===== src/rtl/decoder_pkg.sv =====
// Shared MIPS decode encodings: opcodes, funct codes and the control-field
// encodings consumed by the ALU, PC-select and write-back muxes.
package decoder_pkg;

    localparam logic [5:0] OPC_RTYPE = 6'h00;
    localparam logic [5:0] OPC_J     = 6'h02;
    localparam logic [5:0] OPC_JAL   = 6'h03;
    localparam logic [5:0] OPC_BEQ   = 6'h04;
    localparam logic [5:0] OPC_BNE   = 6'h05;
    localparam logic [5:0] OPC_ADDI  = 6'h08;
    localparam logic [5:0] OPC_XORI  = 6'h0E;
    localparam logic [5:0] OPC_LW    = 6'h23;
    localparam logic [5:0] OPC_SW    = 6'h2B;

    localparam logic [5:0] FUNCT_JR  = 6'h08;
    localparam logic [5:0] FUNCT_ADD = 6'h20;
    localparam logic [5:0] FUNCT_SUB = 6'h22;
    localparam logic [5:0] FUNCT_SLT = 6'h2A;

    localparam logic [4:0] LINK_REG  = 5'd31;

    typedef enum logic [2:0] {
        ALU_ADD = 3'd0,
        ALU_SUB = 3'd1,
        ALU_XOR = 3'd2,
        ALU_SLT = 3'd3
    } alu_op_e;

    typedef enum logic [1:0] {
        PC_PLUS4  = 2'd0,
        PC_JUMP   = 2'd1,
        PC_REG    = 2'd2,
        PC_BRANCH = 2'd3
    } pc_src_e;

    typedef enum logic [1:0] {
        WB_RESULT = 2'd0,
        WB_LINK   = 2'd1
    } wb_sel_e;

    typedef struct packed {
        alu_op_e op;
        pc_src_e pc_src;
        wb_sel_e wb_sel;
        logic    reg_we;
        logic    dm_we;
        logic    alu_b_imm;
        logic    bne;
    } ctrl_t;

    localparam ctrl_t CTRL_NOP = '{
        op:        ALU_ADD,
        pc_src:    PC_PLUS4,
        wb_sel:    WB_RESULT,
        reg_we:    1'b0,
        dm_we:     1'b0,
        alu_b_imm: 1'b0,
        bne:       1'b0
    };

    function automatic logic [31:0] extend_imm(input logic [15:0] imm16, input logic zero_ext);
        return zero_ext ? {16'h0000, imm16} : {{16{imm16[15]}}, imm16};
    endfunction

endpackage


===== src/rtl/decoder.sv =====
// Single-stage MIPS instruction decoder: combinational decode of instr
// feeding one output register bank, one result per clock.
module decoder
    import decoder_pkg::*;
(
    input  logic        clk,
    input  logic        reset,
    input  logic [31:0] instr,
    output logic [25:0] jAddr,
    output logic [4:0]  rs,
    output logic [4:0]  rt,
    output logic [4:0]  rd,
    output logic [4:0]  regWAddr,
    output logic [31:0] imm,
    output logic [2:0]  op,
    output logic [1:0]  pcSrcCtrl,
    output logic [1:0]  regDInCtrl,
    output logic        regWe,
    output logic        dmWe,
    output logic        aluBSrcCtrl,
    output logic        bneCtrl
);

    logic [5:0]  opcode;
    logic [5:0]  funct;
    ctrl_t       ctrl_nxt;
    logic [4:0]  waddr_nxt;
    logic [31:0] imm_nxt;

    assign opcode = instr[31:26];
    assign funct  = instr[5:0];

    // Control depends only on opcode/funct; anything unrecognised stays NOP.
    always_comb begin
        ctrl_nxt = CTRL_NOP;
        case (opcode)
            OPC_LW: begin
                ctrl_nxt.reg_we    = 1'b1;
                ctrl_nxt.alu_b_imm = 1'b1;
            end
            OPC_SW: begin
                ctrl_nxt.alu_b_imm = 1'b1;
                ctrl_nxt.dm_we     = 1'b1;
            end
            OPC_J: begin
                ctrl_nxt.pc_src    = PC_JUMP;
                ctrl_nxt.alu_b_imm = 1'b1;
            end
            OPC_JAL: begin
                ctrl_nxt.pc_src    = PC_JUMP;
                ctrl_nxt.reg_we    = 1'b1;
                ctrl_nxt.alu_b_imm = 1'b1;
                ctrl_nxt.wb_sel    = WB_LINK;
            end
            OPC_BEQ: begin
                ctrl_nxt.op        = ALU_SUB;
                ctrl_nxt.pc_src    = PC_BRANCH;
                ctrl_nxt.alu_b_imm = 1'b1;
            end
            OPC_BNE: begin
                ctrl_nxt.op        = ALU_SUB;
                ctrl_nxt.pc_src    = PC_BRANCH;
                ctrl_nxt.alu_b_imm = 1'b1;
                ctrl_nxt.bne       = 1'b1;
            end
            OPC_XORI: begin
                ctrl_nxt.op        = ALU_XOR;
                ctrl_nxt.reg_we    = 1'b1;
                ctrl_nxt.alu_b_imm = 1'b1;
            end
            OPC_ADDI: begin
                ctrl_nxt.reg_we    = 1'b1;
                ctrl_nxt.alu_b_imm = 1'b1;
            end
            OPC_RTYPE: begin
                case (funct)
                    FUNCT_JR:  ctrl_nxt.pc_src = PC_REG;
                    FUNCT_ADD: ctrl_nxt.reg_we = 1'b1;
                    FUNCT_SUB: begin
                        ctrl_nxt.op     = ALU_SUB;
                        ctrl_nxt.reg_we = 1'b1;
                    end
                    FUNCT_SLT: begin
                        ctrl_nxt.op     = ALU_SLT;
                        ctrl_nxt.reg_we = 1'b1;
                    end
                    default: ctrl_nxt = CTRL_NOP;
                endcase
            end
            default: ctrl_nxt = CTRL_NOP;
        endcase
    end

    // Write address follows the instruction format even for unknown functs.
    always_comb begin
        if (opcode == OPC_RTYPE) begin
            waddr_nxt = instr[15:11];
        end else if (opcode == OPC_JAL) begin
            waddr_nxt = LINK_REG;
        end else begin
            waddr_nxt = instr[20:16];
        end
    end

    assign imm_nxt = extend_imm(instr[15:0], opcode == OPC_XORI);

    always_ff @(posedge clk) begin
        if (reset) begin
            jAddr       <= '0;
            rs          <= '0;
            rt          <= '0;
            rd          <= '0;
            regWAddr    <= '0;
            imm         <= '0;
            op          <= '0;
            pcSrcCtrl   <= '0;
            regDInCtrl  <= '0;
            regWe       <= 1'b0;
            dmWe        <= 1'b0;
            aluBSrcCtrl <= 1'b0;
            bneCtrl     <= 1'b0;
        end else begin
            jAddr       <= instr[25:0];
            rs          <= instr[25:21];
            rt          <= instr[20:16];
            rd          <= instr[15:11];
            regWAddr    <= waddr_nxt;
            imm         <= imm_nxt;
            op          <= ctrl_nxt.op;
            pcSrcCtrl   <= ctrl_nxt.pc_src;
            regDInCtrl  <= ctrl_nxt.wb_sel;
            regWe       <= ctrl_nxt.reg_we;
            dmWe        <= ctrl_nxt.dm_we;
            aluBSrcCtrl <= ctrl_nxt.alu_b_imm;
            bneCtrl     <= ctrl_nxt.bne;
        end
    end

endmodule


===== config.mk =====
export PLATFORM = asap7
export DESIGN_NAME = decoder
export DESIGN_NICKNAME = d
export VERILOG_FILES = /design/src/rtl/decoder_pkg.sv /design/src/rtl/decoder.sv
export SDC_FILE = /design/constraint.sdc
export NUM_CORES = 1
export LEC_CHECK = 0
export ABC_AREA = 1
export BUFFER_PORTS_ARGS = -buffer_cell BUFx3_ASAP7_75t_R
export CORE_AREA = 1 1 10.2 9.5
export CORNER = BC
export DETAILED_ROUTE_END_ITERATION = 12
export DIE_AREA = 0 0 11.2 10.5
export PLACE_DENSITY = 0.76
export SLEW_MARGIN = 20
export SYNTH_ARGS = -nofsm -noshare
export SYNTH_HDL_FRONTEND = slang
export SYNTH_SLANG_ARGS = --single-unit

===== constraint.sdc =====
# times in ps, capacitances in fF
create_clock -name clk -period 150 [get_ports clk]
set_input_delay 22.5 -clock clk [delete_from_list [all_inputs] [get_ports clk]]
set_output_delay 22.5 -clock clk [all_outputs]
set_load 10 [all_outputs]

==> results.ini <==
[pwr]
intPower_uw=670
seq_power_share=0.411
leakage_uw=0.0253
clkPwrFrac=0.246
swShare=0.357
netSwitchingPower_uw=371
vdd_drop_max_mv=5.11
p_per_area_nw_per_um2=26000
p_comb_frac=0.344

[outcome]
violations=negative setup slack
status=complete, but fails checks

[floorplan]
chipWidth_um=11.2
dieHeight_um=10.5
rows=31
die_area_um2=118
start_util=0.361
core-area_um2=76.4
io_pins=123

[cells_and_area]
diodes=0
drive_gt1_frac=0.540
finalNetCount=381
finalNonFillerCells=410
final_common_cell=BUFx3
area_growth_pct=45.4
layout_common_cells=107 x BUFx3, 56 x INVx1, 41 x DFFHQNx1, 32 x BUFx2, 26 x NOR2x1

[grt]
grt_pass1_vias=2069
grt_pass1_wl_um=921
grt_max_degree=17
track_usage=0.0613
grt.overflow.total=0

[worst_hold_path]
hold_depth=3
hold_class=input port to flop
min_from=instr[24]

[sta]
timing.hold.ws_ps=2.70
hold_violations=0
slew_viol_final=0
slew_headroom=0.793
setup_violations=16
timing.final.crit_share=1.02
setup_ws_ps=-2.71
post-route-min-period_ps=153
clock.fmax_ghz=6.55
rsz0062_at_grt=true
tightestPinTransition_ps=66.2

[route]
post-route-drc-count=0
m4_length_um=61
wl_m2_um=187
vias_per_cell=4.81
ant_nets=0
drt_iter0_markers=36
first_pass_iters=2
dr.max_layer_used=M5
routed_wl_um=588
dr_wl_m3_um=270
vias=1974
wl_per_cell_um=1.43

[setup_path]
arrival_ps=130
critical_path.max_fanout=8
critical-path-max-stage-delay_ps=43
worstSetupPathType=flop to primary output
start_kind=flop
cp-endpoint=imm[18]
crit_required_ps=128
timing.critical_path.mode_cell=BUFx6f
critPathCaptureType=primary output
cp-startpoint=imm[16]
path_cells=INVx2 -> BUFx6f -> BUFx6f
cp_slowest_cell=DFFHQNx1

[yosys]
netlist-cell-type-count=19
ys_ff_latch=41
syn_area_um2=27.6
seq_area_frac_synth=0.434
ys.warnings.count=1
synthCells=241
avgSynthCellArea_um2=0.114

[run]
max_cap_viol_count=0

[placement]
portBuffers=120
dp_cells=374
place_hpwl_um=485
dpl_worst_slack_ps=6.58
gp_congestion=0.547

[clock_network]
clkTransAtPathRegs_ps=27
ctsRootBufferMaster=BUFx2
cts_tree=done
cts_sinks=41
cts_made_buffers=5
cts_max_level=2
clockBufferDepth=2

-- final cells by class --
class | instances | area, µm²
fill | 371 | 36.3
timing repair buffer | 152 | 14.0
sequential | 41 | 12.0
multi-input combinational | 87 | 8.89
inverter | 58 | 2.57
tap | 62 | 1.81
clock buffer | 8 | 0.831
tie | 2 | 0.0875
-- kinds of logic after synthesis --
group | count (synthesis) | share of synthesized area
other | 1 | 0.00159
and+or+nand+nor | 73 | 0.270
AOI/OAI and AO/OA | 14 | 0.0524
DFF | 41 | 0.434
buffers and inverters | 112 | 0.242
-- registers in the layout (all words and copies together) (netlist names) --
register     cells
jAddr           25
regWAddr         5
op               2
pcSrcCtrl        2
aluBSrcCtrl      1
bneCtrl          1
dmWe             1
imm              1
regDInCtrl       1
regWe            1
rs               1
-- critical path, delay by kind of cell (launching register included) --
kind                   cells  cell delay, ps
flip-flops                 1              43
buffers and inverters      3              46
-- repair_timing --
action                                 in CTS  in global routing
hold buffers                               27                  0
resized for setup                          39                  0
pin swaps                                   0                  0
setup endpoints to repair                  16                 16
cloned                                      1                  0
endpoints found under the hold margin      32                  0
setup buffers                               0                  0
-- through the flow --
step / TNS [ps] / utilization / total power, µW / area, µm²
4_1_cts: -27.5 / 0.525 / 1050 / 40.1
5_1_grt: -114 / 0.525 / 1070 / 40.1
3_3_place_gp: 0 / 0.473 / 770 / 36.1
3_5_place_dp: 0 / 0.473 / 772 / 36.1
6_report: -33.4 / 0.525 / 1040 / 40.1
2_1_floorplan: 0 / - / 690 / 27.6
-- cells in the mapped netlist, drive strengths merged --
cell type	count	share of area
NOR3	8	0.047
NAND3	4	0.023
NOR2	28	0.093
AO21	5	0.016
AND2	20	0.063
BUF	54	0.15
OR4	1	0.0037
OAI21	2	0.0085
TIELO	1	0.0016
INV	58	0.093
AOI21	4	0.017
DFFHQN	41	0.43
NAND2	10	0.034
OA21	3	0.011
AND3	2	0.0063
-- how the worst min path moves through the flow --
stage	endpoint
finish	jAddr[24]
global route	jAddr[7]
CTS	jAddr[6]
detailed placement	jAddr[6]
global placement	rs[4]
floorplan	bneCtrl
-- per-layer routing --
layer	track usage	vias to the layer above
M1	-	849
M2	0.109	899
M3	0.123	142
M4	0.0246	84
M5	0.0453	0
M6	0	0
M7	0	-
-- power groups by stage --
stage	Sequential [µW]	Clock [µW]	Combinational (µW)
5_1_grt	429	270	367
3_3_place_gp	442	0	328
2_1_floorplan	442	0	248
3_5_place_dp	443	0	330
4_1_cts	428	260	360
6_report	428	256	358
Power figures use the tool's default switching activity.
